===== config.mk =====
export PLATFORM = ihp-sg13g2
export DESIGN_NAME = uart_ack_tx
export DESIGN_NICKNAME = d
export VERILOG_FILES = /design/src/rtl/uart_ack_tx.sv
export SDC_FILE = /design/constraint.sdc
export NUM_CORES = 1
export LEC_CHECK = 0
export ABC_AREA = 1
export BUFFER_PORTS_ARGS = -buffer_cell sg13g2_buf_2
export CAP_MARGIN = 40
export CORE_MARGIN = 35
export CORE_UTILIZATION = 55
export CTS_CLUSTER_SIZE = 7
export DETAILED_ROUTE_END_ITERATION = 7
export PLACE_DENSITY = 0.74
export SLEW_MARGIN = 20
export SYNTH_ARGS = -nofsm -noshare
export SYNTH_HDL_FRONTEND = slang
export SYNTH_SLANG_ARGS = --single-unit

===== constraint.sdc =====
create_clock -name sys_clk -period 2.5 [get_ports sys_clk]
set_clock_uncertainty 0.15 [all_clocks]
set_input_delay 0.25 -clock sys_clk [delete_from_list [all_inputs] [get_ports sys_clk]]
set_output_delay 0.25 -clock sys_clk [all_outputs]
set_load 0.005 [all_outputs]

===== src/rtl/uart_ack_tx.sv =====
// uart_ack_tx: 8N1 serial transmitter that returns a 6-byte status frame
// {HDR0, HDR1, func_code, status, seq, checksum} for every accepted
// command packet. A one-deep pending buffer absorbs one request that
// arrives while a frame is in flight. Any further request is dropped and
// flagged on the sticky ovf output.
module uart_ack_tx #(
  parameter int         CLK_FREQ = 50000000,
  parameter int         UART_BPS = 115200,
  parameter logic [7:0] HDR0     = 8'h55,
  parameter logic [7:0] HDR1     = 8'hAA
) (
  input  logic       sys_clk,
  input  logic       sys_rst,
  input  logic       pack_done,
  input  logic [7:0] func_code,
  input  logic [7:0] status,
  output logic       uart_txd,
  output logic       tx_busy,
  output logic       tx_done,
  output logic       ovf
);

  localparam int              BPS_CNT = CLK_FREQ / UART_BPS;
  localparam int              CNT_W   = (BPS_CNT > 1) ? $clog2(BPS_CNT) : 1;
  localparam logic [CNT_W-1:0] CNT_MAX = CNT_W'(BPS_CNT - 1);

  typedef enum logic [2:0] {
    IDLE  = 3'd0,
    START = 3'd1,
    DATA  = 3'd2,
    STOP  = 3'd3,
    DONE  = 3'd4
  } state_t;

  // Frame checksum: plain modulo-256 sum of the five preceding bytes.
  function automatic logic [7:0] frame_sum(input logic [7:0] fc,
                                           input logic [7:0] st,
                                           input logic [7:0] sq);
    return HDR0 + HDR1 + fc + st + sq;
  endfunction

  state_t           state_r, state_d;
  logic [CNT_W-1:0] cnt_r, cnt_d;
  logic [2:0]       bit_r, bit_d;
  logic [2:0]       byte_r, byte_d;
  logic [7:0]       seq_r, seq_d;
  logic             txd_r, txd_d;
  logic             busy_r, busy_d;
  logic             done_r, done_d;
  logic             pend_r, pend_d;
  logic             ovf_r;

  logic [7:0]       fc_r, st_r, csum_r;
  logic [7:0]       pend_fc_r, pend_st_r;
  logic [7:0]       cur_byte;
  logic [2:0]       bit_nxt;
  logic             bit_end;
  logic             load_new, load_pend;
  logic             to_pend, drop;

  assign bit_end = (cnt_r == CNT_MAX);
  assign bit_nxt = bit_r + 3'd1;

  // A request while the pending slot is full is lost; a request while the
  // shifter is occupied (any state but IDLE, DONE included) is parked.
  assign drop    = pack_done & pend_r;
  assign to_pend = pack_done & ~pend_r & (state_r != IDLE);

  // Select the byte currently being shifted out.
  always_comb begin
    cur_byte = 8'hFF;
    case (byte_r)
      3'd0:    cur_byte = HDR0;
      3'd1:    cur_byte = HDR1;
      3'd2:    cur_byte = fc_r;
      3'd3:    cur_byte = st_r;
      3'd4:    cur_byte = seq_r;
      3'd5:    cur_byte = csum_r;
      default: cur_byte = 8'hFF;
    endcase
  end

  // Next-state logic; serial line, busy and done are registered from here.
  always_comb begin
    state_d   = state_r;
    cnt_d     = cnt_r;
    bit_d     = bit_r;
    byte_d    = byte_r;
    seq_d     = seq_r;
    txd_d     = txd_r;
    busy_d    = busy_r;
    done_d    = 1'b0;
    load_new  = 1'b0;
    load_pend = 1'b0;
    case (state_r)
      IDLE: begin
        txd_d  = 1'b1;
        busy_d = 1'b0;
        if (pend_r || pack_done) begin
          load_pend = pend_r;
          load_new  = ~pend_r;
          state_d   = START;
          cnt_d     = '0;
          byte_d    = 3'd0;
          txd_d     = 1'b0;
          busy_d    = 1'b1;
        end
      end
      START: begin
        if (bit_end) begin
          state_d = DATA;
          cnt_d   = '0;
          bit_d   = 3'd0;
          txd_d   = cur_byte[0];
        end else begin
          cnt_d = cnt_r + CNT_W'(1);
        end
      end
      DATA: begin
        if (bit_end) begin
          cnt_d = '0;
          if (bit_r == 3'd7) begin
            state_d = STOP;
            txd_d   = 1'b1;
          end else begin
            bit_d = bit_nxt;
            txd_d = cur_byte[bit_nxt];
          end
        end else begin
          cnt_d = cnt_r + CNT_W'(1);
        end
      end
      STOP: begin
        if (bit_end) begin
          cnt_d = '0;
          if (byte_r == 3'd5) begin
            state_d = DONE;
            txd_d   = 1'b1;
            busy_d  = 1'b0;
            done_d  = 1'b1;
          end else begin
            state_d = START;
            byte_d  = byte_r + 3'd1;
            txd_d   = 1'b0;
          end
        end else begin
          cnt_d = cnt_r + CNT_W'(1);
        end
      end
      DONE: begin
        seq_d = seq_r + 8'd1;
        if (pend_r) begin
          load_pend = 1'b1;
          state_d   = START;
          cnt_d     = '0;
          byte_d    = 3'd0;
          txd_d     = 1'b0;
          busy_d    = 1'b1;
        end else begin
          state_d = IDLE;
        end
      end
      default: begin
        state_d = IDLE;
        txd_d   = 1'b1;
        busy_d  = 1'b0;
      end
    endcase

    if (to_pend)
      pend_d = 1'b1;
    else if (load_pend)
      pend_d = 1'b0;
    else
      pend_d = pend_r;
  end

  // Control state register; a reset aborts any frame in flight.
  always_ff @(posedge sys_clk) begin
    if (sys_rst) begin
      state_r <= IDLE;
      cnt_r   <= '0;
      bit_r   <= 3'd0;
      byte_r  <= 3'd0;
      seq_r   <= 8'd0;
      txd_r   <= 1'b1;
      busy_r  <= 1'b0;
      done_r  <= 1'b0;
      pend_r  <= 1'b0;
      ovf_r   <= 1'b0;
    end else begin
      state_r <= state_d;
      cnt_r   <= cnt_d;
      bit_r   <= bit_d;
      byte_r  <= byte_d;
      seq_r   <= seq_d;
      txd_r   <= txd_d;
      busy_r  <= busy_d;
      done_r  <= done_d;
      pend_r  <= pend_d;
      ovf_r   <= ovf_r | drop;
    end
  end

  // Frame payload and pending buffer; the checksum uses the sequence value
  // the frame will carry, which is already incremented when loaded in DONE.
  always_ff @(posedge sys_clk) begin
    if (load_new) begin
      fc_r   <= func_code;
      st_r   <= status;
      csum_r <= frame_sum(func_code, status, seq_d);
    end else if (load_pend) begin
      fc_r   <= pend_fc_r;
      st_r   <= pend_st_r;
      csum_r <= frame_sum(pend_fc_r, pend_st_r, seq_d);
    end
    if (to_pend) begin
      pend_fc_r <= func_code;
      pend_st_r <= status;
    end
  end

  assign uart_txd = txd_r;
  assign tx_busy  = busy_r;
  assign tx_done  = done_r;
  assign ovf      = ovf_r;

endmodule


==> impl_results.md, run 1 <==
- Leak: ~0.33 uW
- GR Overflow Total: 0
- Max-fanout violation count: 1
- Failing checks: max-fanout violations
- Min cycle time layout: around 2400 ps
- Antenna violations before repair: 0
- Fin nets: 787
- Max-Cap Viols: 0
- # diodes: 0
- Critical path, cell by cell: nor2_2, nand3_1, buf_1, nand2_1, nand2_2, o21ai_1, xor2_1, nand2_1, nand2_1, nand2_1, nand2_1, nand2_1, nand2_1, nand2_1, nand2_1, nand2_1, nand2_1, o21ai_1, a21oi_1, nor2_1, a21oi_1
- HP Class: input port to flip-flop
- Sink Count: 71
- Run status: complete, but fails checks
- Ranking of synthesized cells by area: dfrbpq_1 (42%), nand2_1 (9.1%), a21oi_1 (7.3%), xnor2_1 (6.8%), nor2_1 (6.0%)
- Setup WS pre-CTS: ~130 ps
- Synth Register Bits: between 70 and 80
- Origin of the worst min-delay path: sys_rst
- Starting Density: between 50% and 60%
- Crit path DAT: 2430 ps
- R2r endpoint: csum_r[7]$_DFFE_PP_
- Num tapcells: 0
- Synth top area share: about two fifths
- Crit. End Element: flip-flop
- CTS tree: built
- Die Area: 37250 sq um
- Layout Cell Area excl Fill: 9861 sq um
- Setup Viol. Count Final: 0
- Critical path's most frequent cell: nand2_1
- Vias in the first global route: 4289
- Largest delay share family, worst path: simple AND/OR/NAND/NOR gates
- Worst reg2reg path depth: 21
- Hold Slack: 35.56 ps
- Req. time, crit path: 2550 ps
- R2r setup slk: between 100 and 150 ps
- Max Slew Vio Count: 0
- CTS H-tree depth: 4
- Routability Congestion: 0.4870
- IO Port Bufs: 22
- # fillers: 724
- Vias per cell: around 5.6
- Longest Clk Path Bufs: 2
- Share of cells above drive strength 1: approximately 7.5%
- Clk pin slew, worst setup/hold paths: 30 ps
- Hold Path Sink: state_r[1]$_SDFFE_PP0P_
- Pwr Density: a little over 500 nW/um^2
- Syn Std Cell Area: approximately 8300 sq um
- Buf/Inv on CP: 1
- Detailed placer's ending HPWL: approximately 12000 um
- Maximum clock frequency: 421.3 MHz
- Yosys top cell by area: dfrbpq_1
- Peak supply drop: ~9500 uV
- Die width: 193.0 um
- DRC viols: 0
- Area post-placement: 9048 sq um
- Critical path launch point type: flip-flop
- Seq/Total Area, Yosys: between 40% and 50%
- Ys flop type: dfrbpq_1
- Core Area: approximately 14000 sq um
- Critical path class: flip-flop to flip-flop
- Row count: 31
- Commonest cells in the synthesized netlist: nand2_1 (104), inv_1 (83), dfrbpq_1 (71)
- Max FO, Critical Path: 4
- Worst r2r src: state_r[1]$_SDFFE_PP0P_
- Wire per inst: between 20 and 25 um
- Syn Area/Cell: 13.29 sq um
- Ys Warns: 1
- ANT nets after route: 0
- Cells after synthesis: 626
- First-pass GRT wire length: between 20000 and 25000 um
- Total number of vias: between 4000 and 5000
- Detailed router's first-iteration violation count: around 210
- Hold Crit Depth: 4
- Setup ws final: 126.4 ps
- Worst slew pin tran: roughly 560 ps
- Clock Tree Root: buf_4
- Die Span Y: 193.0 um
- Pre-antenna DRT Iters: 4
- Largest net degree at the start of global routing: 17
- Syn-to-layout area delta: 18.49%
- Synth cell types: 28
- Relative slew slack: between 70 and 80%
- Num CTS Buffers: 17
- Total Power: between 5000 and 6000 uW
- WL final: approximately 16000 um
- CP peak stage delay: between 200 and 250 ps
- GRT Total Usage: 5.667%
- Top-count cell post-synth: nand2_1
- I/O pin count: 23
- Worst-skew pair later-pin latency: between 300 and 400 ps
- Final Hold Fails: 0
- Tcrit/Tclk final: between 90% and 100%
- Critical-path top delay cell: dfrbpq_1
-- area by class of cell --
| class | count | area (sq um) | share of cell area (%) |
|---|---|---|---|
| Tie cell | 71 | 515.3 | 5.225 |
| Multi-Input combinational cell | 450 | 4237 | 42.96 |
| Timing Repair Buffer | 74 | 736.6 | 7.470 |
| Clock buffer | 17 | 391.9 | 3.974 |
| Clock inverter | 9 | 48.99 | 0.4968 |
| Inverter | 83 | 451.8 | 4.581 |
| Sequential cell | 71 | 3480 | 35.29 |
-- through the flow --
step / TNS [ps] / instances / util (%)
3_3_place_gp: 0 / 721 / 62.84
2_1_floorplan: 0 / 696 / -
4_1_cts: 0 / 764 / 67.83
5_1_grt: -69.99 / 775 / 68.49
6_report: 0 / 775 / 68.49
3_5_place_dp: 0 / 721 / 62.84
-- per-layer routing --
metal / routed length, um / GRT usage, % / part of all wire, %
Metal2: 8234 / 13.89 / 53
Metal3: 6835 / 9.257 / 44
Metal4: 525 / 0 / 3.4
Metal5: 0 / 0 / 0
-- placed cells by master (no fill, tap or decap), types with 4 or more instances in the layout --
cell type and count:
buf_2 25, dfrbpq_1 70, nor3_1 24, a22oi_1 29, dlygate4sd3_1 17, tiehi 71
xor2_1 12, nand2_2 10, a21oi_1 67, mux2_1 4, nand2_1 102, buf_1 32
xnor2_1 39, a221oi_1 6, o21ai_1 26, inv_1 92, nand4_1 7, nor2_1 68
nand3_1 20, buf_8 16, nand2b_1 15, nor2b_1 7
-- cell families after synthesis --
group                  count (synthesis)  share of synthesized area [%]
AND/OR/NAND/NOR                      266                          25.88
AO/OA/AOI/OAI                        129                          15.12
buffers and inverters                104                          7.348
flip-flops                            71                          41.80
XOR/XNOR                              51                          8.896
multiplexers                           4                         0.8721
other                                  1                        0.08721
-- where the power goes --
group / total [uW] / switching [uW] / internal, uW
registers: 2260 / 182 / 2080
logic: 1940 / 1160 / 774
clock network: 819 / 327 / 492
total: 5020 / 1670 / 3340
-- worst max-delay path by stage --
stage | from | end | cells after the start
after floorplan | state_r[0]$_SDFFE_PP0P_ | csum_r[7]$_DFFE_PP_ | 16
after global placement | state_r[0]$_SDFFE_PP0P_ | csum_r[7]$_DFFE_PP_ | 15
after detailed placement | state_r[0]$_SDFFE_PP0P_ | csum_r[7]$_DFFE_PP_ | 15
after CTS | state_r[0]$_SDFFE_PP0P_ | csum_r[7]$_DFFE_PP_ | 15
after global routing | state_r[0]$_SDFFE_PP0P_ | csum_r[7]$_DFFE_PP_ | 21
final | state_r[1]$_SDFFE_PP0P_ | csum_r[7]$_DFFE_PP_ | 21
-- registers in the layout (all words and copies together), names as in the netlist --
signal and flops:
state_r 3, pend_r 1, ovf 1, seq_r 8
byte_r 3, fc_r 8, csum_r 8, cnt_r 9
bit_r 3, uart_txd 1, tx_busy 1, pend_fc_r 8
pend_st_r 8, st_r 8, tx_done 1
-- tightest hold or removal path: cells and delay by family --
| kind | cells | cell delay [ps] |
|---|---|---|
| AO/OA/AOI/OAI | 2 | 100 |
| buffers and inverters | 2 | 140 |
-- timing repair --
action / CTS / global route
hold buffers: 17 / 0
setup buffers: 0 / 11
resized for setup: 0 / 5
endpoints found under the hold margin: 26 / 0
setup endpoints to repair: 0 / 3
Power figures use the tool's default switching activity.
==> run 2, diff against run 1 <==
--- a/config.mk
+++ b/config.mk
@@ -5,14 +5,13 @@
 export SDC_FILE = /design/constraint.sdc
 export NUM_CORES = 1
 export LEC_CHECK = 0
-export ABC_AREA = 1
 export BUFFER_PORTS_ARGS = -buffer_cell sg13g2_buf_2
 export CAP_MARGIN = 40
 export CORE_MARGIN = 35
 export CORE_UTILIZATION = 55
 export CTS_CLUSTER_SIZE = 7
 export DETAILED_ROUTE_END_ITERATION = 7
-export PLACE_DENSITY = 0.74
+export PLACE_DENSITY = 0.73
 export SLEW_MARGIN = 20
 export SYNTH_ARGS = -nofsm -noshare
 export SYNTH_HDL_FRONTEND = slang
==> run 2 against run 1 <==
The flow still finishes with violations (max-fanout violations). Highest routed layer is now Metal5. Fmax grew 3.4%. First-iteration DRC count up 35%. Die area grew 11%. Clock power barely moved. Sequential power fell by 4%. Sequential cell count did not move.
==> impl_results.md, run 2 <==
- Syn-to-layout area delta: 13.14%
- GRT Total Usage: 5.961% (+0.29 points)
- R2r setup slk: 200 ps (+80 ps)
- Routability Congestion: 0.5016 (+3.0%)
- Worst r2r src: state_r[2]$_SDFFE_PP0P_
- Critical path class: flip-flop to flip-flop
- # fillers: 886 (+22%)
- Ys Warns: 1 (unchanged)
- Antenna violations before repair: 0 (unchanged)
- Total negative slack: 0 ps (unchanged)
- Register area: 3478 sq um (about the same)
- Origin of the worst min-delay path: func_code[1]
- Worst-skew pair later-pin latency: 330 ps (about the same)
- Leak: 0.4312 uW (+29%)
- HP Class: input port to flip-flop
- Max FO, Critical Path: 7 (+3)
- Layout Cell Area excl Fill: 11060 sq um (+12%)
- Yosys top cell by area: dfrbpq_1
- Detailed router's first-iteration violation count: 279 (+35%)
- Pre-antenna DRT Iters: 4 (unchanged)
- Synth top area share: 35.59% (-6.2 points)
- Run status: complete, but fails checks
- Share of cells above drive strength 1: 5.415% (-2.1 points)
- Relative slew slack: 81.57% (+4.0 points)
- Largest net degree at the start of global routing: 17 (unchanged)
- Min cycle time layout: 2295 ps (-78.46 ps)
- Total Power: 4813 uW (-4.1%)
- Crit path DAT: 2360 ps (-70 ps)
- # diodes: 0 (unchanged)
- Maximum clock frequency: 435.7 MHz (+3.4%)
- First-pass GRT wire length: 29660 um (+19%)
- IO Port Bufs: 22 (unchanged)
- Ranking of synthesized cells by area: dfrbpq_1 (36%), xnor2_1 (9.1%), o21ai_1 (6.9%), a21oi_1 (5.8%), nand2_1 (5.4%)
- Detailed placer's ending HPWL: 14530 um (+19%)
- Top-count cell post-synth: o21ai_1
- Max-Cap Viols: 0 (unchanged)
- GR Overflow Total: 0 (unchanged)
- Wire per inst: 22.14 um (+10%)
- Commonest cells after routing, fill and taps aside: o21ai_1 (74), nand2_1 (73), dfrbpq_1 (71), tiehi (71), a21oi_1 (62)
- Vias in the first global route: 4901 (+14%)
- Final Hold Fails: 0 (unchanged)
- Ys flop type: dfrbpq_1
- Syn Std Cell Area: 9774 sq um (+17%)
- Worst slew pin tran: 462.2 ps (-99.42 ps)
- Area post-placement: 10330 sq um (+14%)
- Crit. End Element: flip-flop
- Die width: 203.3 um (+5.3%)
- Failing checks: max-fanout violations
- Die Area: 41340 sq um (+11%)
- Reg with most FFs: cnt_r
- I/O pin count: 23 (unchanged)
- Hold Path Sink: pend_fc_r[1]$_DFFE_PP_
- Pwr Density: 435.2 nW/um^2 (-14%)
- Num CTS Buffers: 17 (unchanged)
- CTS H-tree depth: 4 (unchanged)
- Core Area: 17090 sq um (+19%)
- Max Slew Vio Count: 0 (unchanged)
- R2r endpoint: csum_r[7]$_DFFE_PP_
- ANT nets after route: 0 (unchanged)
- WL final: 18400 um (+18%)
- Synth Register Bits: 71 (unchanged)
- Area of the multi-input gates: 5636 sq um (+33%)
- Longest Clk Path Bufs: 2 (unchanged)
- RSZ-0062 raised after global routing: false
- Final core utilization: 64.72% (-3.8 points)
- Die Span Y: 203.3 um (+5.3%)
- Fin nets: 843 (+7.1%)
- Seq/Total Area, Yosys: 35.59% (-6.2 points)
- Total number of vias: 4986 (+16%)
- Starting Density: 57.20% (-0.60 points)
- Syn Area/Cell: 13.94 sq um (+4.9%)
- DRC viols: 0 (unchanged)
- Cells after synthesis: 701 (+12%)
- Peak supply drop: 5125 uV (-46%)
- Worst reg2reg path depth: 10 (-52%)
- Max-fanout violation count: 1 (unchanged)
- Most common cell after layout, fill and taps aside: o21ai_1
- Num tapcells: 0 (unchanged)
- CTS tree: built
- Clk pin slew, worst setup/hold paths: 30 ps (about the same)
- Max FFs per register: 9 (unchanged)
- Sink Count: 71 (unchanged)
- Setup Viol. Count Final: 0 (unchanged)
- Commonest cells in the synthesized netlist: o21ai_1 (74), nand2_1 (73), dfrbpq_1 (71)
- Synth cell types: 34 (+21%)
- Req. time, crit path: 2560 ps (about the same)
- Hold Slack: 32.23 ps (-3.327 ps)
- Vias per cell: 6.000 (+7.8%)
- Row count: 34 (+9.7%)
- Critical path launch point type: flip-flop
- Clock Tree Root: buf_4
- Hold Crit Depth: 2 (-2)
- Tcrit/Tclk final: 91.81% (-3.1 points)
==> run 2: cell count changes after synthesis, sizes merged, moves of 12 or more <==
cell	before	now
mux2	4	26
and2	3	15
xnor2	39	61
nand2	112	73
inv	83	25
o21ai	26	74
buf	21	56
nor2	71	58
nor2b	7	29
==> run 2: what timing repair did <==
action                                 4_1_cts  5_1_grt
hold buffers                                17        0
setup buffers                                0        2
resized for setup                            0        0
endpoints found under the hold margin       22        0
setup endpoints to repair                    0        1
==> run 2: routing by layer <==
metal	global-route usage, %	wire length, um
Metal5	0	41
Metal4	0	759
Metal3	9.444	7963
Metal2	14.92	9636
==> run 2: kinds of logic (layout without fill, tap and decap cells) <==
kind of cell	Yosys count	after routing	synth area share, %
AOI/OAI and AO/OA	174	174	17.46
xor gates and xnor gates	77	77	11.44
buffers and inverters	81	141	6.683
DFF	71	71	35.59
muxes	26	26	4.827
other	1	71	0.07426
and+or+nand+nor	271	271	23.93
==> run 2: per-stage QoR <==
step,std cells,setup WS (ps)
6_report,831,204.9
5_1_grt,831,40.22
4_1_cts,829,147.1
3_5_place_dp,786,169.2
3_3_place_gp,786,247.8
2_1_floorplan,771,404.1
==> run 2: final cells by class <==
type / instances / area share [%]
multi-input cells: 548 / 50.96
flip-flops and latches: 71 / 31.45
repair buffers: 90 / 7.695
tie cells: 71 / 4.660
clock buffers: 17 / 3.544
inverters: 25 / 1.247
clock inverters: 9 / 0.4430
==> run 2: worst max-delay path, cell delays in order, from the launching register on <==
cell and delay (ps):
dfrbpq_1 230, nor2b_1 230, and3_1 280, mux2_1 210, and2_1 100, a221oi_1 250, a221oi_1 190, a221oi_1 180
xnor2_1 110, a221oi_1 160, o21ai_1 70
==> run 2: how the worst max path moves through the flow <==
stage | to | startpoint | cells past startpoint
4_1_cts | csum_r[7]$_DFFE_PP_ | state_r[2]$_SDFFE_PP0P_ | 10
2_1_floorplan | csum_r[7]$_DFFE_PP_ | seq_r[0]$_SDFF_PP0_ | 13
6_report | csum_r[7]$_DFFE_PP_ | state_r[2]$_SDFFE_PP0P_ | 10
3_5_place_dp | csum_r[7]$_DFFE_PP_ | state_r[2]$_SDFFE_PP0P_ | 10
5_1_grt | csum_r[7]$_DFFE_PP_ | state_r[2]$_SDFFE_PP0P_ | 11
3_3_place_gp | csum_r[7]$_DFFE_PP_ | state_r[2]$_SDFFE_PP0P_ | 10
==> run 2: report_power, final <==
part	switching, uW	internal [uW]	total (uW)
logic	975	848	1820
registers	167	2000	2170
clock network	329	493	822
total	1470	3340	4810
==> run 3, diff against run 2 <==
--- a/config.mk
+++ b/config.mk
@@ -12,6 +12,7 @@
 export CTS_CLUSTER_SIZE = 7
 export DETAILED_ROUTE_END_ITERATION = 7
 export PLACE_DENSITY = 0.73
+export SETUP_SLACK_MARGIN = 0.4
 export SLEW_MARGIN = 20
 export SYNTH_ARGS = -nofsm -noshare
 export SYNTH_HDL_FRONTEND = slang
==> run 3 against run 2 <==
The run still ends with max-fanout violations unresolved. Critical path depth grew 2. Routed wire length grew 3.7%. Die area is the same. Sequential power is essentially flat. Utilization grew 2.3 points. Register-to-register slack gained 250 ps. Total power grew 2.0%. Fmax grew 12%. Sequential share of layout area shrank 1.0 points. Largest power group unchanged. First-iteration DRC count grew 9.3%. Global-route usage is essentially flat.
==> impl_results.md, run 3 (synthesis results as in run 2) <==
- Run status: complete, but fails checks
- Failing checks: max-fanout violations
- CTS H-tree depth: 4 (unchanged)
- Max-fanout violation count: 1 (unchanged)
- Critical-path top delay cell: dlygate4sd3_1
- Wire per inst: 22.00 um (-0.65%)
- Share of cells above drive strength 1: 9.343% (+3.9 points)
- GRT Total Usage: 5.991% (+0.030 points)
- Buf/Inv on CP: 2 (+2)
- Leak: 0.4161 uW (-3.5%)
- Relative slew slack: 81.89% (+0.33 points)
- Hold Crit Depth: 2 (unchanged)
- Crit. End Element: flip-flop
- Num CTS Buffers: 17 (unchanged)
- Detailed placer's ending HPWL: 14530 um (unchanged)
- Peak supply drop: 6254 uV (+22%)
- Total number of vias: 5129 (+2.9%)
- Crit path depth: 12 (+2)
- IO Port Bufs: 22 (unchanged)
- Fin nets: 879 (+4.3%)
- Sink Count: 71 (unchanged)
- Total negative slack: 0 ps (unchanged)
- Reg with most FFs: cnt_r
- Die Area: 41340 sq um (unchanged)
- First-pass GRT wire length: 29840 um (+0.63%)
- Max FO, Critical Path: 5 (-2)
- Clk pin slew, worst setup/hold paths: 30 ps (about the same)
- Clock Tree Root: buf_4
- Worst r2r src: state_r[1]$_SDFFE_PP0P_
- Origin of the worst min-delay path: func_code[1]
- RSZ-0062 raised after global routing: true
- Pre-antenna DRT Iters: 5 (+1)
- # diodes: 0 (unchanged)
- Largest delay share family, worst path: compound AO/OA/AOI/OAI gates
- Core Area: 17090 sq um (unchanged)
- Worst-skew pair later-pin latency: 330 ps (about the same)
- Total Power: 4911 uW (+2.0%)
- Req. time, crit path: 2560 ps (about the same)
- Max-Cap Viols: 0 (unchanged)
- Tcrit/Tclk final: 81.61% (-10 points)
- Setup Viol. Count Final: 0 (unchanged)
- Vias per cell: 5.916 (-1.4%)
- ANT nets after route: 0 (unchanged)
- Critical path launch point type: input port
- HP Class: input port to flip-flop
- CP Launch Point: status[2]
- Syn-to-layout area delta: 17.17%
- CP peak stage delay: 360 ps (+80 ps)
- DRC viols: 0 (unchanged)
- GR Overflow Total: 0 (unchanged)
- Maximum clock frequency: 490.1 MHz (+12%)
- Most common cell after layout, fill and taps aside: o21ai_1
- # fillers: 855 (-3.5%)
- Critical path, cell by cell: dlygate4sd3_1, buf_2, xnor2_1, or2_1, mux2_1, and2_1, a221oi_1, a221oi_1, a221oi_1, xnor2_1, a221oi_1, o21ai_1
- Worst reg2reg path depth: 11 (+1)
- Row count: 34 (unchanged)
- Largest net degree at the start of global routing: 17 (unchanged)
- Starting Density: 57.20% (unchanged)
- Die width: 203.3 um (unchanged)
- Crit path DAT: 2100 ps (-260 ps)
- Vias in the first global route: 4934 (+0.67%)
- I/O pin count: 23 (unchanged)
- Max Slew Vio Count: 0 (unchanged)
- Final Hold Fails: 0 (unchanged)
- WL final: 19070 um (+3.7%)
- Max FFs per register: 9 (unchanged)
- Pwr Density: 428.8 nW/um^2 (-1.5%)
- Critical path class: input port to flip-flop
- Antenna violations before repair: 0 (unchanged)
- Min cycle time layout: 2040 ps (-254.8 ps)
- CTS tree: built
- Num tapcells: 0 (unchanged)
- Commonest cells after routing, fill and taps aside: o21ai_1 (74), tiehi (71), nand2_1 (70)
- Critical path's most frequent cell: a221oi_1
- Worst slew pin tran: 454.0 ps (-8.255 ps)
- Detailed router's first-iteration violation count: 305 (+9.3%)
- Final core utilization: 67.02% (+2.3 points)
- Longest Clk Path Bufs: 2 (unchanged)
- Routability Congestion: 0.5016 (unchanged)
- Die Span Y: 203.3 um (unchanged)
run 3: final cells by class:
cell class,instances,area [sq um],share of cell area (%)
Multi-Input combinational cell,548,5685,49.64
Sequential cell,71,3487,30.45
Timing Repair Buffer,126,1181,10.31
Tie cell,71,515.3,4.499
Clock buffer,17,391.9,3.422
Inverter,25,143.3,1.252
Clock inverter,9,48.99,0.4278
run 3: final timing paths:
check	end	slack (ps)
min	pend_fc_r[1]$_DFFE_PP_	30
min reg2reg	ovf$_SDFF_PP0_	130
max	csum_r[7]$_DFFE_PP_	460
max reg2reg	csum_r[7]$_DFFE_PP_	460
run 3: metrics by stage:
| stage | std cells | hold slack, ps | cell area (sq um) | setup slack [ps] |
|---|---|---|---|---|
| after CTS | 839 | 12.46 | 11150 | 403.2 |
| after floorplan | 771 | 110.3 | 10280 | 404.1 |
| after global placement | 786 | 122.1 | 10330 | 247.8 |
| after detailed placement | 786 | 126.7 | 10330 | 169.2 |
| final | 867 | 34.58 | 11450 | 459.6 |
| after global routing | 867 | 7.795 | 11450 | 338.3 |
run 3: metal layers:
metal   share of wire (%)  GRT usage, %  vias up  wire (um)
Metal1                  -             -     2696          -
Metal2                 53         15.03     2283      10180
Metal3                 43         9.468      146       8134
Metal4                3.8             0        4        721
Metal5               0.17             0        -         33
run 3: report_power, final:
| group | total (uW) | switching (uW) | internal, uW |
|---|---|---|---|
| clock | 820 | 327 | 492 |
| combinational | 1910 | 1000 | 911 |
| sequential | 2180 | 174 | 2000 |
run 3: worst reg2reg max path: cells and delay by family (launching register included):
family / cells / stage delay, ps
AND/OR/NAND/NOR: 2 / 380
buffers and inverters: 2 / 260
AO/OA/AOI/OAI: 4 / 480
flip-flops: 1 / 200
XOR/XNOR: 3 / 440
run 3: timing repair:
| action | CTS | global route |
|---|---|---|
| pin swaps | 10 | 31 |
| endpoints found under the hold margin | 22 | 0 |
| setup endpoints to repair | 5 | 8 |
| setup buffers | 10 | 28 |
| hold buffers | 17 | 0 |
| gates resized for setup | 10 | 26 |
| cloned | 0 | 0 |
